The PDK used here is IHP SG13G2 with a modified .lib file: the timing, capacitance and power values were changed, while the .lef, .gds and wire RC files are unchanged. All results below are for the modified .lib, and differ from what the original PDK gives.

$ cat src/rtl/mppt_pkg.sv
// rtl/mppt_pkg.sv - shared MPPT constants and duty clamp helper
package mppt_pkg;
  localparam int DUTY_W   = 6;
  localparam int PERIOD   = 46;
  localparam int DC_RESET = 23;
  localparam int DEADTIME = 2;
  localparam int DMIN     = 3;
  localparam int DMAX     = 43;

  typedef logic [DUTY_W-1:0] duty_t;

  function automatic duty_t clamp_duty(input duty_t v, input duty_t dmin, input duty_t dmax);
    if (v < dmin) return dmin;
    if (v > dmax) return dmax;
    return v;
  endfunction
endpackage

$ cat src/rtl/dead_time_gen.sv
// rtl/dead_time_gen.sv - complementary gate driver with dead-time insertion
module dead_time_gen #(
  parameter int DEADTIME = mppt_pkg::DEADTIME
) (
  input  logic clk,
  input  logic rst,
  input  logic run,
  input  logic t,
  output logic pwm_h,
  output logic pwm_l
);
  import mppt_pkg::*;

  localparam duty_t DT_LOAD = duty_t'(DEADTIME - 1);

  logic  side;
  duty_t dt;

  always_ff @(posedge clk or posedge rst) begin
    if (rst) begin
      side  <= 1'b0;
      dt    <= DT_LOAD;
      pwm_h <= 1'b0;
      pwm_l <= 1'b0;
    end else if (!run) begin
      side  <= 1'b0;
      dt    <= DT_LOAD;
      pwm_h <= 1'b0;
      pwm_l <= 1'b0;
    end else if (t != side) begin
      // a target flip during dead time simply restarts the dead interval
      side  <= t;
      dt    <= DT_LOAD;
      pwm_h <= 1'b0;
      pwm_l <= 1'b0;
    end else if (dt != '0) begin
      dt    <= dt - 1'b1;
      pwm_h <= 1'b0;
      pwm_l <= 1'b0;
    end else begin
      pwm_h <= side;
      pwm_l <= ~side;
    end
  end
endmodule

$ cat src/rtl/pwm_gen.sv
// rtl/pwm_gen.sv - carrier PWM with clamped shadow duty and period tick
module pwm_gen #(
  parameter int PERIOD   = mppt_pkg::PERIOD,
  parameter int DEADTIME = mppt_pkg::DEADTIME,
  parameter int DMIN     = mppt_pkg::DMIN,
  parameter int DMAX     = mppt_pkg::DMAX
) (
  input  logic       clk,
  input  logic       rst,
  input  logic       run,
  input  logic [5:0] cnt,
  output logic       pwm_h,
  output logic       pwm_l,
  output logic       period_tick,
  output logic [5:0] duty_q
);
  import mppt_pkg::*;

  localparam duty_t CAR_LAST = duty_t'(PERIOD - 1);

  duty_t car;
  duty_t dc;
  logic  wrap;
  logic  t;

  assign dc   = clamp_duty(cnt, duty_t'(DMIN), duty_t'(DMAX));
  assign wrap = (car == CAR_LAST);
  assign t    = (car < duty_q);

  // duty_q only moves at the period boundary so a period is never split
  always_ff @(posedge clk or posedge rst) begin
    if (rst) begin
      car         <= '0;
      duty_q      <= duty_t'(DC_RESET);
      period_tick <= 1'b0;
    end else if (!run) begin
      car         <= '0;
      duty_q      <= dc;
      period_tick <= 1'b0;
    end else begin
      car         <= wrap ? '0 : car + 1'b1;
      period_tick <= wrap;
      if (wrap) duty_q <= dc;
    end
  end

  dead_time_gen #(
    .DEADTIME(DEADTIME)
  ) u_dead_time (
    .clk  (clk),
    .rst  (rst),
    .run  (run),
    .t    (t),
    .pwm_h(pwm_h),
    .pwm_l(pwm_l)
  );
endmodule

$ cat config.mk
export PLATFORM = ihp-sg13g2
export DESIGN_NAME = pwm_gen
export DESIGN_NICKNAME = d
export VERILOG_FILES = /design/src/rtl/mppt_pkg.sv /design/src/rtl/dead_time_gen.sv /design/src/rtl/pwm_gen.sv
export SDC_FILE = /design/constraint.sdc
export NUM_CORES = 1
export LEC_CHECK = 0
export ABC_AREA = 1
export BUFFER_PORTS_ARGS = -buffer_cell sg13g2_buf_2
export CAP_MARGIN = 40
export CORE_AREA = 20 20 88 91
export CTS_CLUSTER_SIZE = 6
export DETAILED_ROUTE_END_ITERATION = 8
export DIE_AREA = 0 0 108 111
export LIB_FILES = /design/modified/sg13g2_stdcell_typ_1p20V_25C.lib
export PLACE_DENSITY = 0.81
export SKIP_LAST_GASP = 1
export SLEW_MARGIN = 25
export SYNTH_ARGS = -nofsm -noshare
export SYNTH_HDL_FRONTEND = slang
export SYNTH_SLANG_ARGS = --single-unit
$ cat constraint.sdc
create_clock -name clk -period 2.55 [get_ports clk]
set_input_delay 0.255 -clock clk [delete_from_list [all_inputs] [get_ports clk]]
set_output_delay 0.255 -clock clk [all_outputs]
set_load 0.03 [all_outputs]
$ cat ihp-sg13g2_excerpts/config.mk
# Some lines of ihp-sg13g2/config.mk
# The design's config.mk overrides what is set with ?=.
export DONT_USE_CELLS += \
sg13g2_lgcp_1 \
sg13g2_sighold \
sg13g2_slgcp_1 \
sg13g2_dfrbp_2
export IO_PLACER_V ?= Metal2
export IO_PLACER_H ?= Metal3
export CORE_MARGIN ?= 17.5
export PLACE_DENSITY ?= 0.65
export MIN_ROUTING_LAYER    ?= Metal2
export MAX_ROUTING_LAYER    ?= Metal5
$ cat ihp-sg13g2_excerpts/tech.lef
# Some lines of ihp-sg13g2/lef/sg13g2_tech.lef
LAYER Metal1
  TYPE ROUTING ;
  DIRECTION HORIZONTAL ;
  PITCH 0.42 ;
  WIDTH 0.16 ;
END Metal1
LAYER Metal2
  TYPE ROUTING ;
  DIRECTION VERTICAL ;
  PITCH 0.48 ;
  WIDTH 0.20 ;
END Metal2
LAYER Metal3
  TYPE ROUTING ;
  DIRECTION HORIZONTAL ;
  PITCH 0.42 ;
  WIDTH 0.20 ;
END Metal3
LAYER Metal4
  TYPE ROUTING ;
  DIRECTION VERTICAL ;
  PITCH 0.48 ;
  WIDTH 0.20 ;
END Metal4
LAYER Metal5
  TYPE ROUTING ;
  DIRECTION HORIZONTAL ;
  PITCH 0.42 ;
  WIDTH 0.20 ;
END Metal5
# Some lines of ihp-sg13g2/lef/sg13g2_stdcell.lef
SITE CoreSite
  CLASS CORE ;
  SIZE 0.48 BY 3.78 ;
END CoreSite
$ cat ihp-sg13g2_excerpts/setRC.tcl
# Some lines of ihp-sg13g2/setRC.tcl
# Resistance in kohm and capacitance in pF, per um of wire. Final timing uses extracted values instead.
set_layer_rc -layer Metal2 -resistance 2.53519E-03 -capacitance 1.69121E-04
set_layer_rc -layer Metal3 -resistance 1.54329E-03 -capacitance 1.82832E-04
set_layer_rc -layer Metal4 -resistance 6.31424E-04 -capacitance 1.66454E-04
set_layer_rc -layer Metal5 -resistance 6.84051E-04 -capacitance 8.57431E-05
set_wire_rc -signal -resistance 2.07259E-03 -capacitance 1.73072E-04
set_wire_rc -clock -resistance 2.48603E-03 -capacitance 1.44812E-04
$ cat ihp-sg13g2_excerpts/modified/cells.lib
/* Modified .lib (not the original IHP SG13G2 values) */
/* An excerpt, not the whole library; the values are the modified ones that the flow read. Cells:
   for some kinds of gate, the type with the most total area after synthesis (run 1). Some cells of
   the worst setup path after synthesis (run 1) are included. Delay tables are given for some arcs
   of that path, cut to the rows and columns near its slews and loads. Further tables are examples,
   with their first few index points only. Other cells, attributes and tables are omitted. */
/* /design/modified/sg13g2_stdcell_typ_1p20V_25C.lib (modified) */
library (sg13g2_stdcell_typ_1p20V_25C) {
  delay_model : table_lookup;
  capacitive_load_unit (1,pf);
  leakage_power_unit : "1pW";
  time_unit : "1ns";
  voltage_unit : "1V";
  nom_voltage : 1.2;
  power_lut_template (POWER_7x7ds1) {
    variable_1 : input_transition_time;
    variable_2 : total_output_net_capacitance;
  }
  lu_table_template (TIMING_DELAY_7x7ds1) {
    variable_1 : input_net_transition;
    variable_2 : total_output_net_capacitance;
  }
  power_lut_template (passive_POWER_7x1ds1) {
    variable_1 : input_transition_time;
  }
  cell (sg13g2_a21oi_1) {
    area : 9.072;
    cell_leakage_power : 254.139;
    pin (Y) {
      direction : "output";
      function : "!((A1*A2)+B1)";
      timing () {
        related_pin : "A1";
        timing_sense : negative_unate;
        timing_type : combinational;
        cell_rise (TIMING_DELAY_7x7ds1) {
          index_1 ("0.0186, 0.0966");
          index_2 ("0.001, 0.0234");
          values ( \
            "0.0581686, 0.221592", \
            "0.0900833, 0.261841" \
          );
        }
      }
    }
    pin (A1) {
      direction : "input";
      capacitance : 0.00244128;
    }
    pin (A2) {
      direction : "input";
      capacitance : 0.00247009;
    }
    pin (B1) {
      direction : "input";
      capacitance : 0.00233141;
    }
  }
  cell (sg13g2_and3_1) {
    area : 12.7008;
    cell_leakage_power : 341.722;
    pin (X) {
      direction : "output";
      function : "(A*B*C)";
      timing () {
        related_pin : "A";
        timing_sense : positive_unate;
        timing_type : combinational;
        cell_rise (TIMING_DELAY_7x7ds1) {
          index_1 ("0.0186, 0.0966");
          index_2 ("0.001, 0.0234");
          values ( \
            "0.10788, 0.19861", \
            "0.14604, 0.237382" \
          );
        }
      }
    }
    pin (A) {
      direction : "input";
      capacitance : 0.00271322;
    }
    pin (B) {
      direction : "input";
      capacitance : 0.00269042;
    }
    pin (C) {
      direction : "input";
      capacitance : 0.00269905;
    }
  }
  cell (sg13g2_buf_8) {
    area : 23.5872;
    cell_leakage_power : 1787.14;
    pin (X) {
      direction : "output";
      function : "A";
      timing () {
        related_pin : "A";
        timing_sense : positive_unate;
        timing_type : combinational;
        cell_fall (TIMING_DELAY_7x7ds1) {
          index_1 ("0.0186, 0.0966");
          index_2 ("0.001, 0.1872");
          values ( \
            "0.0712361, 0.1453", \
            "0.113224, 0.188655" \
          );
        }
      }
    }
    pin (A) {
      direction : "input";
      capacitance : 0.00693828;
    }
  }
  cell (sg13g2_dfrbpq_1) {
    area : 48.9888;
    cell_leakage_power : 699.407;
    pin (Q) {
      direction : "output";
      function : "IQ";
      timing () {
        related_pin : "CLK";
        timing_sense : non_unate;
        timing_type : rising_edge;
        cell_rise (TIMING_DELAY_7x7ds1) {
          index_1 ("0.0186, 0.0966, 0.174");
          index_2 ("0.0234, 0.039, 0.0648, 0.108");
          values ( \
            "0.250358, 0.299305, 0.380518, 0.515601", \
            "0.293463, 0.342541, 0.42335, 0.558522", \
            "0.322332, 0.371398, 0.452194, 0.587324" \
          );
        }
      }
    }
    pin (CLK) {
      direction : "input";
      capacitance : 0.0025758;
      internal_power () {
        rise_power (passive_POWER_7x1ds1) {
          index_1 ("0.0186, 0.0966, 0.174");
          values ( \
            "0.0154655, 0.0149247, 0.0149617" \
          );
        }
      }
    }
    pin (D) {
      direction : "input";
      capacitance : 0.00132025;
    }
    pin (RESET_B) {
      direction : "input";
      capacitance : 0.00473059;
    }
    ff (IQ,IQN) {
      clear : "RESET_B'";
      clocked_on : "CLK";
      next_state : "D";
    }
  }
  cell (sg13g2_inv_1) {
    area : 5.4432;
    cell_leakage_power : 100.805;
    pin (Y) {
      direction : "output";
      function : "!(A)";
      internal_power () {
        related_pin : "A";
        rise_power (POWER_7x7ds1) {
          index_1 ("0.0186, 0.0966");
          index_2 ("0.001, 0.0234");
          values ( \
            "0.00183723, 0.00236256", \
            "0.00183668, 0.00207013" \
          );
        }
      }
    }
    pin (A) {
      direction : "input";
      capacitance : 0.00229396;
    }
  }
  cell (sg13g2_inv_2) {
    area : 7.2576;
    pin (Y) {
      direction : "output";
      function : "!(A)";
      timing () {
        related_pin : "A";
        timing_sense : negative_unate;
        timing_type : combinational;
        cell_fall (TIMING_DELAY_7x7ds1) {
          index_1 ("0.174, 0.3294");
          index_2 ("0.001, 0.0468");
          values ( \
            "0.0489769, 0.172357", \
            "0.0614834, 0.230139" \
          );
        }
      }
    }
    pin (A) {
      direction : "input";
      capacitance : 0.0045399;
    }
  }
  cell (sg13g2_nand2_1) {
    area : 7.2576;
    cell_leakage_power : 216.926;
    pin (Y) {
      direction : "output";
      function : "!(A*B)";
      internal_power () {
        related_pin : "B";
        rise_power (POWER_7x7ds1) {
          index_1 ("0.0186, 0.0966, 0.174");
          index_2 ("0.001, 0.0234");
          values ( \
            "0.00159206, 0.00171248", \
            "0.00146756, 0.00160138", \
            "0.00156251, 0.00155105" \
          );
        }
      }
    }
    pin (A) {
      direction : "input";
      capacitance : 0.00245304;
    }
    pin (B) {
      direction : "input";
      capacitance : 0.0025314;
    }
  }
  cell (sg13g2_nand3_1) {
    area : 9.072;
    pin (Y) {
      direction : "output";
      function : "!(A*B*C)";
      timing () {
        related_pin : "C";
        timing_sense : negative_unate;
        timing_type : combinational;
        cell_rise (TIMING_DELAY_7x7ds1) {
          index_1 ("0.0186, 0.0966");
          index_2 ("0.001, 0.0234");
          values ( \
            "0.0263647, 0.080551", \
            "0.051873, 0.117257" \
          );
        }
      }
    }
    pin (A) {
      direction : "input";
      capacitance : 0.0024478;
    }
    pin (B) {
      direction : "input";
      capacitance : 0.00255807;
    }
    pin (C) {
      direction : "input";
      capacitance : 0.00253229;
    }
  }
  cell (sg13g2_nor2_1) {
    area : 7.2576;
    cell_leakage_power : 211.455;
    pin (Y) {
      direction : "output";
      function : "!(A+B)";
    }
    pin (A) {
      direction : "input";
      capacitance : 0.0031319;
    }
    pin (B) {
      direction : "input";
      capacitance : 0.00300663;
    }
  }
  cell (sg13g2_nor2_2) {
    area : 10.8864;
    pin (Y) {
      direction : "output";
      function : "!(A+B)";
      timing () {
        related_pin : "A";
        timing_sense : negative_unate;
        timing_type : combinational;
        cell_rise (TIMING_DELAY_7x7ds1) {
          index_1 ("0.0186, 0.0966");
          index_2 ("0.001, 0.0234");
          values ( \
            "0.0370309, 0.0998308", \
            "0.0589644, 0.128684" \
          );
        }
      }
    }
    pin (A) {
      direction : "input";
      capacitance : 0.00597742;
    }
    pin (B) {
      direction : "input";
      capacitance : 0.00577245;
    }
  }
  cell (sg13g2_o21ai_1) {
    area : 9.072;
    cell_leakage_power : 153.234;
    pin (Y) {
      direction : "output";
      function : "!((A1+A2)*B1)";
      timing () {
        related_pin : "A1";
        timing_sense : negative_unate;
        timing_type : combinational;
        cell_rise (TIMING_DELAY_7x7ds1) {
          index_1 ("0.0186, 0.0966, 0.174");
          index_2 ("0.001, 0.0234");
          values ( \
            "0.0962518, 0.322023", \
            "0.137302, 0.368686", \
            "0.163993, 0.408622" \
          );
        }
      }
    }
    pin (A1) {
      direction : "input";
      capacitance : 0.00377614;
    }
    pin (A2) {
      direction : "input";
      capacitance : 0.00374147;
    }
    pin (B1) {
      direction : "input";
      capacitance : 0.00359479;
    }
  }
}
# results with the modified .lib
# Word-level counts from Yosys, hierarchy flattened
# Index checks and enable logic that the tools add are counted.
classes:
  add_sub_neg: 2
  order_cmp: 3
  n_eq_ne: 5
  muxes: 23
  bitwise: 1
  n_reduce_logical: 1
op_table:
  columns: ["op", "count"]
  rows:
  - ["2-to-1 mux 6 bit", 11]
  - ["2-to-1 mux 1 bit", 12]
  - ["adder 6 x 1 -> 6 bit, second input constant", 1]
  - ["equality test 6 bit, second input constant", 1]
  - ["greater-than comparator 6 bit, second input constant", 1]
  - ["less-than comparator 6 x 2 -> 1 bit, second input constant", 1]
  - ["less-than comparator 6 bit", 1]
  - ["nonzero test 6 bit", 1]
  - ["subtractor 6 x 1 -> 6 bit, second input constant", 1]
  - ["inequality test 2 x 1 -> 1 bit, second input constant", 2]
  - ["inequality test 3 x 1 -> 1 bit, second input constant", 1]
  - ["inequality test 1 bit", 1]
  - ["inverter 1 bit", 1]
word_totals:
  register_bits: 22
  in_bits: 9
  output_inout_bits: 9
  elab_cells: 42

# Longest topological paths before layout
# Gate-level depths: netlist (run 1).
logic_depth:
  depth_word: 7
  depth_mapped: 12
  ltp_nobuf: 11

# Hierarchy
# From an unflattened synthesis (run 1), not the netlist that was laid out.
hier_totals:
  cells_unflattened: 167
  hier_area_um2: 2162.8
modules_own_cells:
  columns: ["module", "n_inst", "cells_each", "area_per_inst_um2"]
  rows:
  - ["pwm_gen", 1, 114, 1393.5]
  - ["dead_time_gen", 1, 53, 769.3]

# Worst setup path after synthesis (run 1)
# No wires, ideal clock.
synth_timing:
  path_type: "flip-flop to flip-flop"
  start: "register duty_q[5]"
  end: "register u_dead_time.dt[0]"
  setup_time_ns: 0.133
  t_arrival_ns: 0.833
  setup_slack_ns: 1.584
  path_stages_with_launch: 10
  path_buffers: 1
  cell_sequence: "dfrbpq_1 -> inv_2 -> nand2_2 -> nand2_2 -> nor2_2 -> nand3_1 -> nand3_1 -> nand3_1 -> buf_8 -> nor2_2"
synth_between:
  elab_chain_cells: 4
  elab_cells_between_ends: 5
  cone_classes: "1 x order compare; 2 x eq/ne; 2 x mux"
synth_lines:
  columns: ["item", "line", "source"]
  rows:
  - ["start: declaration", "pwm_gen.sv:15", "output logic [5:0] duty_q"]
  - ["start signal: assignment", "pwm_gen.sv:34", "duty_q <= duty_t'(DC_RESET);"]
  - ["less-than comparator 6 bit *", "pwm_gen.sv:28", "assign t = (car < duty_q);"]
  - ["inequality test 1 bit *", "dead_time_gen.sv:30", "end else if (t != side) begin"]
  - ["2-to-1 mux 6 bit", "dead_time_gen.sv:30", null]
  - ["2-to-1 mux 6 bit", "dead_time_gen.sv:25", "end else if (!run) begin"]
  - ["end signal: assignment", "dead_time_gen.sv:37", "dt <= dt - 1'b1;"]
  - ["end: declaration", "dead_time_gen.sv:17", "duty_t dt;"]
# Mark *: on every way between the ends. The rest lies on a longest branch, timed or not.
# A chain may end at the register's enable or synchronous reset.

# Final worst setup path (run 1)
layout_timing:
  start: "register car[5]"
  end: "register duty_q[4]"
layout_between:
  elab_chain_cells: 2
layout_lines:
  columns: ["item", "line", "source"]
  rows:
  - ["start: declaration", "pwm_gen.sv:21", "duty_t car;"]
  - ["start signal: assignment", "pwm_gen.sv:41", "car <= wrap ? '0 : car + 1'b1;"]
  - ["equality test 6 bit", "pwm_gen.sv:27", "assign wrap = (car == CAR_LAST);"]
  - ["inequality test 2 x 1 -> 1 bit (no line)", null, null]
# Every way passes these cells.

# Use of the excerpt's cells after synthesis (run 1)
synth_cell_usage:
  columns: ["cell_type", "count", "area_um2"]
  rows:
  - ["dfrbpq_1", 22, 1077.8]
  - ["nand2_1", 26, 188.7]
  - ["inv_1", 30, 163.3]
  - ["nor2_1", 15, 108.9]
  - ["nor2_2", 6, 65.3]
  - ["nand3_1", 6, 54.4]
  - ["o21ai_1", 6, 54.4]
  - ["buf_8", 2, 47.2]
  - ["inv_2", 5, 36.3]
  - ["a21oi_1", 3, 27.2]
  - ["and3_1", 2, 25.4]
  - ["other types (9)", 33, 357.4]
  - ["total", 156, 2206.3]

# Slew, load and delay along the worst setup path after synthesis (run 1)
# No wires, ideal clock.
synth_path_start:
  path_type: "flip-flop to flip-flop"
  launch_clock_arrival_ns: 0.0000
synth_path_arcs:
  columns: ["cell_type", "arc", "edge_in_out", "input_slew_ns", "fanout", "load_cap_pF", "cell_delay_ns"]
  rows:
  - ["dfrbpq_1", "CLK->Q", "rise->rise", 0.0000, 3, 0.0397, 0.2911]
  - ["inv_2", "A->Y", "rise->fall", 0.1902, 2, 0.0071, 0.0674]
  - ["nand2_2", "A->Y", "fall->rise", 0.0494, 1, 0.0048, 0.0286]
  - ["nand2_2", "A->Y", "rise->fall", 0.0274, 2, 0.0084, 0.0394]
  - ["nor2_2", "A->Y", "fall->rise", 0.0327, 2, 0.0051, 0.0528]
  - ["nand3_1", "B->Y", "rise->fall", 0.0382, 2, 0.0071, 0.0816]
  - ["nand3_1", "C->Y", "fall->rise", 0.0712, 1, 0.0026, 0.0481]
  - ["nand3_1", "B->Y", "rise->fall", 0.0345, 1, 0.0068, 0.0792]
  - ["buf_8", "A->X", "fall->fall", 0.0683, 6, 0.0339, 0.1112]
  - ["nor2_2", "B->Y", "fall->rise", 0.0336, 1, 0.0013, 0.0338]
synth_capture:
  t_arrival_ns: 0.8333
  required_time_ns: 2.4174
  setup_slack_ns: 1.5841

# results with the modified .lib
==> results of run 1 <==
how the worst max path moves through the flow:
stage,startpoint,end,depth (start not counted)
2_1_floorplan,duty_q[5]$_DFFE_PP0P_,u_dead_time.dt[0]$_DFFE_PP1P_,9
3_3_place_gp,car[0]$_DFF_PP0_,duty_q[1]$_DFFE_PP1P_,7
3_5_place_dp,car[5]$_DFF_PP0_,duty_q[4]$_DFFE_PP1P_,8
4_1_cts,car[5]$_DFF_PP0_,duty_q[4]$_DFFE_PP1P_,8
5_1_grt,car[5]$_DFF_PP0_,duty_q[0]$_DFFE_PP1P_,7
6_report,car[5]$_DFF_PP0_,duty_q[4]$_DFFE_PP1P_,8
cells by family (layout without fill, tap and decap cells):
| group | count (synthesis) | in the layout |
|---|---|---|
| buf+inv | 41 | 67 |
| simple gates | 83 | 83 |
| compound gates | 10 | 10 |
| flops | 22 | 22 |
worst max-delay path, stage by stage, from the launching register on:
cell and delay, ps:
dfrbpq_1 270, inv_4 50, nor3_1 110, nand2_1 90
nand2_1 110, buf_1 180, nand2_1 60, inv_1 60
a22oi_1 70
cell usage in the layout (no fill, tap or decap):
cell type and n:
nand3_1 6, o21ai_1 6, nand2_2 11, nand2_1 26, inv_8 1, nand4_1 6, nor2_2 6, a22oi_1 1
nor3_1 5, and3_1 2, inv_1 30, buf_1 4, inv_4 3, buf_2 22, buf_4 2, a21oi_1 3
nor2_1 15, inv_2 5, dfrbpq_1 22, nand2b_1 2, nor2b_2 3, nor2b_1 1
sequential cells by signal, summed over array words and instances, names as in the netlist:
signal and flops:
duty_q 6, u_dead_time.dt 6, u_dead_time.pwm_l 1, car 6, u_dead_time.pwm_h 1, period_tick 1, u_dead_time.side 1
where the power goes:
group / internal, mW / switching [mW]
combinational: 0.0271 / 0.0445
sequential: 0.670 / 0.00876
clock: 0.0663 / 0.0670
area by class of cell:
type                       instances  area [µm²]
multi-input combinational         93         831
fill                             278        2190
clock buffer                       7        74.4
inverter                          39         250
timing repair buffer              21         183
sequential                        22        1080
layer usage:
metal / vias up / share of wire / global-route usage
Metal5: - / 0 / 0
Metal3: 17 / 0.40 / 0.0638
Metal4: 0 / 0.030 / 0
Metal2: 402 / 0.57 / 0.120
Metal1: 538 / - / -
==> run_results.csv, run 1 <==
group,metric,value,unit
layout,final_area,2420,µm²
synthesis,synth_nets,165,
layout,fin_cells,182,
sta,max-slew-margin-rel,0.884,
run,cap_violations,0,
drt,wl_metal4,105,µm
synthesis,syn_area_per_cell,14.1,µm²
sta,finalClockSkew,8.62,ps
global_route,overflow,0,
global_route,grtUsageTotal,0.0438,
synthesis,synth_area_leaders,"dfrbpq_1 49%, nand2_1 8.6%, inv_1 7.4%, nand2_2 5.4%, nor2_1 4.9%",
synthesis,synth-simple-area-share,0.335,
sta,min_period,1160,ps
clock_network,clk_pin_slew_worst_paths,70,ps
synthesis,synth_top_area_frac,0.488,
synthesis,synth_comb_area_leader,"simple AND/OR/NAND/NOR gates",
floorplanning,fp-row-count,18,
clock_network,postCtsHoldBufs,0,
sta,holdWs,219,ps
setup_path,rrSetupSlack,1390,ps
setup_path,crit_arrival,1240,ps
sta,finalSetupTns,0,ps
clock_network,clockBufferDepth,2,
placed_design,portBuffers,17,
sta,fin_ws,1390,ps
floorplanning,die_w,108,µm
sta,drv_fanout,0,
drt,postRouteAntennaNets,0,
synthesis,seq_area_frac_synth,0.488,
sta,setup_violations,0,
placed_design,dpl-instance-area,2340,µm²
drt,drt_iter0_drc,44,
drt,via_per_inst,5.26,
layout,area_growth,9.54,%
global_route,grt_start_max_net_pins,9,
layout,layout.nets,191,
floorplanning,n_tap_cell,0,
min_path,hold_class,"input port to register",
synthesis,synth_area,2210,µm²
synthesis,ys.flop_type,"dfrbpq_1",
global_route,antenna_found_initial,0,
power,power,0.883,mW
sta,hold_viol_final,0,
setup_path,cp-end-kind,"register",
power,p_leak,214,nW
drt,vias,957,
floorplanning,die_h,111,µm
drt,drt_first_pass_iters,4,
clock_network,htreeDepth,2,
synthesis,synth.most_common_cell,"inv_1",
synthesis,netlist_instances,156,
placed_design,pre_cts_ws,1420,ps
min_path,hold_start,"cnt[4]",
layout,diodes,0,
sta,fmax,863,MHz
sta,final_max_slew_viol_count,0,
floorplanning,die_area,12000,µm²
setup_path,reg2regPathDepth,8,
sta,rsz0062_at_grt,"no",
placed_design,dp_cells,175,
drt,routed-wl-metal3,1370,µm
clock_network,cts_made_buffers,5,
global_route,grt_pass1_wl,5670,µm
floorplanning,ios,18,
synthesis,synth_compound_area_frac,0.0419,
outcome,status,"completed",
clock_network,clk_latency,220,ps
clock_network,postCtsSetupRepairBufs,0,
placed_design,place_hpwl,2820,µm
power,p_per_area,366,nW/µm²
setup_path,crit_fanout,7,
clock_network,cts-root-buf,"buf_2",
setup_path,crit_required,2630,ps
synthesis,synth_xor_area_frac,0,
min_path,whs_path_depth,2,
setup_path,startpoint_type,"register",
min_path,min_to,"duty_q[4]$_DFFE_PP1P_",
clock_network,cts_sinks,22,
placed_design,place_congestion,0.515,
layout,drive_gt1_frac,0.291,
synthesis,synth-seq-cells,22,
setup_path,r2r_end,"duty_q[4]$_DFFE_PP1P_",
synthesis,synth_mux_area_frac,0,
floorplanning,coreArea,4600,µm²
drt,wirelength,3450,µm
drt,drc_errors,0,
synthesis,yosys.cell_types.count,20,
setup_path,worstSetupPathType,"register to register",
layout,final_util,0.525,
sta,tightest_slew,290,ps
synthesis,synth_warnings,1,
drt,wl_metal2,1980,µm
drt,post_drt_wl_per_cell,19.0,µm
clock_network,post_cts_resized,0,
floorplanning,start_util,0.479,
sta,fin_crit_sh,0.454,
setup_path,reg2reg_from,"car[5]$_DFF_PP0_",
power,vdd_drop_max,4.18,mV
synthesis,yosys.area.top_type,"dfrbpq_1",
clock_network,cts_tree,"done",
global_route,grt_pass1_vias,971,
synthesis,netlist_top_cells_count,"30 x inv_1, 26 x nand2_1, 22 x dfrbpq_1",
Power figures use the tool's default switching activity.
==> inputs of run 2 (changes only) <==
Settings changed: ABC_AREA 1 to 0, CORE_AREA 20 20 88 91 to 20 20 87 90, DIE_AREA 0 0 108 111 to 0 0 107 110.
Clock period 2.55 ns to 1.15 ns, I/O delays scaled along.
# results with the modified .lib
==> run 2 against run 1 <==
  * The run now ends with negative setup slack unresolved
  * Highest routed layer unchanged
  * Worst hold slack worse by 150 ps
  * Combinational power is 130% higher
  * Core utilization is 4.3 points higher
  * Largest power group unchanged
  * Wire length is 0.70% higher
  * Largest cell class unchanged
  * Critical path type unchanged
==> run_results.csv, run 2 <==
group,metric,value,unit
outcome,status,"finished, violations left",
outcome,failed_checks,"negative setup slack",
layout,layout.nets,176,
placed_design,portBuffers,17,
min_path,hold_class,"input port to register",
synthesis,synth-seq-cells,22,
clock_network,cts_tree,"done",
layout,diodes,0,
drt,via_per_inst,5.75,
synthesis,netlist_top_cells_count,"22 x dfrbpq_1, 10 x o21ai_1, 9 x nand2_1, 9 x nor3_1",
layout,final_util,0.567,
floorplanning,die_area,11800,µm²
layout,area_growth,14.1,%
setup_path,crit_chain,"or2_2 -> a221oi_1 -> buf_1 -> a21oi_2 -> nor3_2 -> nor3_1",
power,p_per_area,802,nW/µm²
layout,largest_registers,"car x6, duty_q x6, u_dead_time.dt x6",
setup_path,r2r_end,"u_dead_time.dt[2]$_DFFE_PP0P_",
clock_network,htreeDepth,2,
drt,maxUsedRoutingLayer,"Metal4",
placed_design,dp_cells,159,
clock_network,postCtsHoldBufs,0,
setup_path,reg2reg_from,"car[2]$_DFF_PP0_",
synthesis,netlist_instances,130,
floorplanning,die_h,110,µm
placed_design,place_congestion,0.492,
sta,fin_crit_sh,1.01,
min_path,min_to,"duty_q[1]$_DFFE_PP1P_",
layout,drive_gt1_frac,0.198,
layout,multi_input_area,949,µm²
setup_path,worstSetupPathType,"register to register",
setup_path,crit_required,1230,ps
sta,finalClockSkew,8.32,ps
drt,wl_metal4,149,µm
setup_path,crit_arrival,1250,ps
synthesis,synth_nets,139,
placed_design,place_hpwl,2810,µm
floorplanning,ios,18,
synthesis,yosys.cell_types.count,28,
min_path,whs_path_depth,2,
sta,final_max_slew_viol_count,0,
layout,final_area,2430,µm²
drt,post_drt_wl_per_cell,20.8,µm
setup_path,rrSetupSlack,-10,ps
sta,tightest_slew,265,ps
run,cap_violations,0,
setup_path,crit_fanout,6,
drt,wirelength,3480,µm
synthesis,synth_top_area_frac,0.506,
synthesis,synth_area,2130,µm²
drt,drc_errors,0,
sta,drv_fanout,0,
global_route,grt_pass1_vias,967,
setup_path,crit_path_max_incr_delay,220,ps
synthesis,synth_area_leaders,"dfrbpq_1 51%, o21ai_1 4.3%, nor3_1 3.8%, a21oi_1 3.4%, nand2_1 3.1%",
floorplanning,coreArea,4290,µm²
synthesis,yosys.area.top_type,"dfrbpq_1",
drt,vias,961,
synthesis,synth_warnings,1,
global_route,overflow,0,
synthesis,ys.flop_type,"dfrbpq_1",
synthesis,seq_area_frac_synth,0.506,
clock_network,cts_made_buffers,5,
drt,drt_first_pass_iters,4,
setup_path,reg2regPathDepth,6,
layout,fin_cells,167,
global_route,grt_pass1_wl,5690,µm
setup_path,startpoint_type,"register",
sta,holdWs,71.1,ps
setup_path,crit_path_top_delay_cell,"dfrbpq_1",
placed_design,dpl-instance-area,2340,µm²
clock_network,cts_sinks,22,
drt,postRouteAntennaNets,0,
power,p_leak,184,nW
setup_path,cp-end-kind,"register",
sta,fmax,859,MHz
sta,min_period,1160,ps
floorplanning,die_w,107,µm
clock_network,clk_pin_slew_worst_paths,60,ps
global_route,antenna_found_initial,0,
sta,setup_violations,6,
sta,hold_viol_final,0,
layout,layout_commonest_cell,"buf_2",
synthesis,syn_area_per_cell,16.4,µm²
synthesis,synth.most_common_cell,"dfrbpq_1",
floorplanning,fp-row-count,17,
floorplanning,n_tap_cell,0,
clock_network,clk_latency,220,ps
drt,routed-wl-metal3,1310,µm
clock_network,clockBufferDepth,2,
floorplanning,start_util,0.497,
global_route,grt_start_max_net_pins,9,
sta,rsz0062_at_grt,"yes",
drt,wl_metal2,2020,µm
layout,fillers,252,
clock_network,cts-root-buf,"buf_2",
power,vdd_drop_max,6.24,mV
sta,fin_ws,-13.6,ps
placed_design,pre_cts_ws,8.82,ps
layout,layout_common_cells,"24 x buf_2, 22 x dfrbpq_1, 16 x buf_1",
layout,register_area,1080,µm²
drt,drt_iter0_drc,34,
min_path,hold_start,"cnt[1]",
global_route,grtUsageTotal,0.0452,
sta,max-slew-margin-rel,0.894,
-- run 2: changes by cell type after synthesis, moves of 5 or more --
| cell | delta |
|---|---|
| inv_1 | -22 |
| nand2_1 | -17 |
| nand2_2 | -11 |
| nor2_1 | -7 |
| and2_1 | +6 |
| nor2_2 | -6 |
| nor2b_1 | +6 |
| a21oi_1 | +5 |
| inv_2 | -5 |
| nand2b_1 | +5 |
-- run 2: critical path: cells and delay by family (launching register included) --
kind	cells	cell delay (ps)
buffers and inverters	1	130
AND/OR/NAND/NOR	3	420
AO/OA/AOI/OAI	2	270
flip-flops	1	220
-- run 2: report_power, final --
group	switching, mW	total, mW	internal, mW
sequential	0.0127	1.50	1.48
clock	0.143	0.290	0.147
combinational	0.0998	0.166	0.0665
total	0.256	1.95	1.70
-- run 2: how the worst max path moves through the flow --
stage | startpoint | to | slack, ps | depth (start not counted)
floorplan | car[2]$_DFF_PP0_ | u_dead_time.dt[5]$_DFFE_PP0P_ | 30 | 5
global placement | car[2]$_DFF_PP0_ | u_dead_time.dt[5]$_DFFE_PP0P_ | 30 | 5
detailed placement | car[2]$_DFF_PP0_ | u_dead_time.dt[2]$_DFFE_PP0P_ | 9 | 5
CTS | car[2]$_DFF_PP0_ | u_dead_time.dt[2]$_DFFE_PP0P_ | -10 | 6
global route | car[2]$_DFF_PP0_ | u_dead_time.dt[2]$_DFFE_PP0P_ | -90 | 6
finish | car[2]$_DFF_PP0_ | u_dead_time.dt[2]$_DFFE_PP0P_ | -10 | 6
-- run 2: metal layers --
| layer | track usage | vias to the layer above |
|---|---|---|
| Metal2 | 0.126 | 401 |
| Metal1 | - | 536 |
| Metal3 | 0.0618 | 24 |
| Metal4 | 0 | 0 |
| Metal5 | 0 | - |
-- run 2: stage by stage --
stage | TNS (ps) | power (mW)
CTS | -54.8 | 1.96
global placement | 0 | 1.68
global route | -832 | 2.01
detailed placement | 0 | 1.69
finish | -52.0 | 1.95
floorplan | 0 | 1.63
-- run 2: area by class of cell --
type | instances | share of cell area
multi-input combinational | 95 | 0.390
inverter | 8 | 0.0179
timing repair buffer | 35 | 0.119
clock buffer | 7 | 0.0306
sequential | 22 | 0.443
-- run 2: cell families after synthesis --
logic type,share of synthesized area
AND/OR/NAND/NOR,0.283
AO/OA/AOI/OAI,0.107
flip-flops,0.506
buffers and inverters,0.0553
XOR/XNOR,0.0409
multiplexers,0.00851
-- run 2: timing repair --
item | in CTS | in global routing
gates resized for setup | 1 | 1
setup endpoints to repair | 4 | 12
setup buffers | 1 | 0
cloned | 0 | 0
endpoints found under the hold margin | 0 | 0
==> inputs of run 3 (changes only) <==
Settings changed: ABC_AREA 0 to 1, CORE_AREA 20 20 87 90 to 20 20 88 91, DIE_AREA 0 0 107 110 to 0 0 108 111.
# results with the modified .lib
==> run 3 against run 2 <==
  * The flow now finishes without violations
  * Sequential power barely moved
  * Wire length hardly changed
  * Register-to-register slack improved by 100 ps
  * Worst hold slack improved by 5.8 ps
  * Final area rose by 0.37%
  * Critical path depth is 4 higher
  * Clock-buffer cell count unchanged
  * Flip-flop and latch count unchanged
  * Final cell count rose by 9.6%
  * Sequential share of layout area decreased by 0.090 points
  * Global-route usage barely moved
  * Maximum frequency grew 9.9%
  * Critical endpoint is now u_dead_time.dt[1]$_DFFE_PP0P_
  * Largest power group unchanged
==> run_results.csv, run 3 (same netlist as run 1, synthesis figures left out) <==
group,metric,value,unit
outcome,status,"completed",
sta,fin_crit_sh,0.921,
layout,area_growth,10.7,%
clock_network,cts_sinks,22,
placed_design,dp_cells,176,
global_route,grt_start_max_net_pins,9,
layout,layout.nets,192,
sta,rsz0062_at_grt,"no",
clock_network,clk_latency,220,ps
setup_path,crit_path_top_delay_cell,"dfrbpq_1",
placed_design,place_congestion,0.509,
sta,drv_fanout,0,
setup_path,crit_required,1240,ps
clock_network,cts-root-buf,"buf_2",
drt,maxUsedRoutingLayer,"Metal4",
floorplanning,die_h,111,µm
floorplanning,die_area,12000,µm²
global_route,grt_pass1_vias,1014,
drt,wl_metal4,90,µm
drt,wl_metal2,2080,µm
sta,final_max_slew_viol_count,0,
setup_path,startpoint_type,"register",
global_route,antenna_found_initial,0,
clock_network,cts_made_buffers,5,
sta,hold_viol_final,0,
clock_network,htreeDepth,2,
clock_network,postCtsHoldBufs,0,
layout,diodes,0,
layout,fin_cells,183,
layout,final_util,0.530,
global_route,grt_pass1_wl,5800,µm
clock_network,clk_pin_slew_worst_paths,70,ps
drt,wirelength,3470,µm
drt,routed-wl-metal3,1300,µm
clock_network,clockBufferDepth,2,
drt,drt_iter0_drc,31,
sta,holdWs,76.8,ps
layout,layout_common_cells,"30 x inv_1, 26 x nand2_1, 22 x buf_2",
setup_path,crit_arrival,1150,ps
global_route,grtUsageTotal,0.0450,
drt,postRouteAntennaNets,0,
sta,max-slew-margin-rel,0.905,
floorplanning,start_util,0.479,
drt,via_per_inst,5.28,
drt,vias,967,
setup_path,rrSetupSlack,90,ps
floorplanning,die_w,108,µm
setup_path,cp-end-kind,"register",
floorplanning,coreArea,4600,µm²
layout,largest_registers,"car x6, duty_q x6, u_dead_time.dt x6",
setup_path,crit_fanout,6,
floorplanning,fp-row-count,18,
sta,tightest_slew,237,ps
sta,setup_violations,0,
layout,drive_gt1_frac,0.301,
sta,fmax,945,MHz
power,p_leak,213,nW
sta,finalSetupTns,0,ps
sta,finalClockSkew,6.11,ps
placed_design,portBuffers,17,
clock_network,cts_tree,"done",
run,cap_violations,0,
layout,layout_commonest_cell,"inv_1",
floorplanning,n_tap_cell,0,
drt,post_drt_wl_per_cell,19.0,µm
min_path,hold_class,"input port to register",
setup_path,crit_chain,"inv_8 -> nand2_2 -> nand2_1 -> nor2_2 -> nand3_1 -> nand2_2 -> nand2_2 -> nand3_1 -> buf_1 -> nor2b_2",
placed_design,place_hpwl,2920,µm
floorplanning,ios,18,
sta,min_period,1060,ps
global_route,overflow,0,
setup_path,worstSetupPathType,"register to register",
drt,drt_first_pass_iters,4,
power,vdd_drop_max,8.33,mV
power,p_per_area,804,nW/µm²
setup_path,critPathMostFrequentCell,"nand2_2",
drt,drc_errors,0,
clock_network,postCtsSetupRepairBufs,0,
setup_path,crit_path_max_incr_delay,290,ps
## run 3: cell types whose count changed in the layout (fill, tap and decap cells not counted), moves of 6 or more
cell and change:
nor2_2 +6, nand2_1 +17, nor2_1 +7, inv_1 +22, and2_1 -6, nand2_2 +11, buf_1 -12, nor2b_1 -6
## run 3: per-stage QoR
step	total power [mW]	area (µm²)	worst slack, ps
floorplan	1.65	2210	184
global placement	1.69	2350	115
detailed placement	1.69	2350	98.4
CTS	1.97	2430	61.5
global route	2.03	2440	2.89
finish	1.96	2440	91.4
## run 3: final timing paths
path | from | cells after the start | to
min in group asynchronous | rst | 2 | car[0]$_DFF_PP0_
hold reg to reg | u_dead_time.dt[5]$_DFFE_PP0P_ | 2 | u_dead_time.dt[5]$_DFFE_PP0P_
setup / recovery | car[3]$_DFF_PP0_ | 10 | u_dead_time.dt[1]$_DFFE_PP0P_
hold / removal | cnt[4] | 2 | duty_q[4]$_DFFE_PP1P_
max in group asynchronous | rst | 3 | u_dead_time.pwm_h$_DFF_PP0_
setup reg to reg | car[3]$_DFF_PP0_ | 10 | u_dead_time.dt[1]$_DFFE_PP0P_
## run 3: routing by layer
metal   vias up  global-route usage
Metal4        0                   0
Metal3       20              0.0644
Metal5        -                   0
Metal1      543                   -
Metal2      404               0.125
## run 3: layout make-up
type	instances	area, µm²
multi-input combinational	93	831
timing repair buffer	22	207
fill	280	2160
inverter	39	250
clock buffer	7	74.4
sequential	22	1080
## run 3: critical path, delay by kind of cell (launching register included)
kind,cells,cell delay [ps]
AND/OR/NAND/NOR,8,390
buffers and inverters,2,240
flip-flops,1,290
## run 3: what timing repair did
item	CTS	global route
endpoints found under the setup margin	0	3
gates resized for setup	0	2
endpoints found under the hold margin	0	0
## run 3: where the power goes
part | internal [mW] | switching (mW) | total [mW]
clock network | 0.147 | 0.146 | 0.293
logic | 0.0635 | 0.101 | 0.164
registers | 1.49 | 0.0202 | 1.51
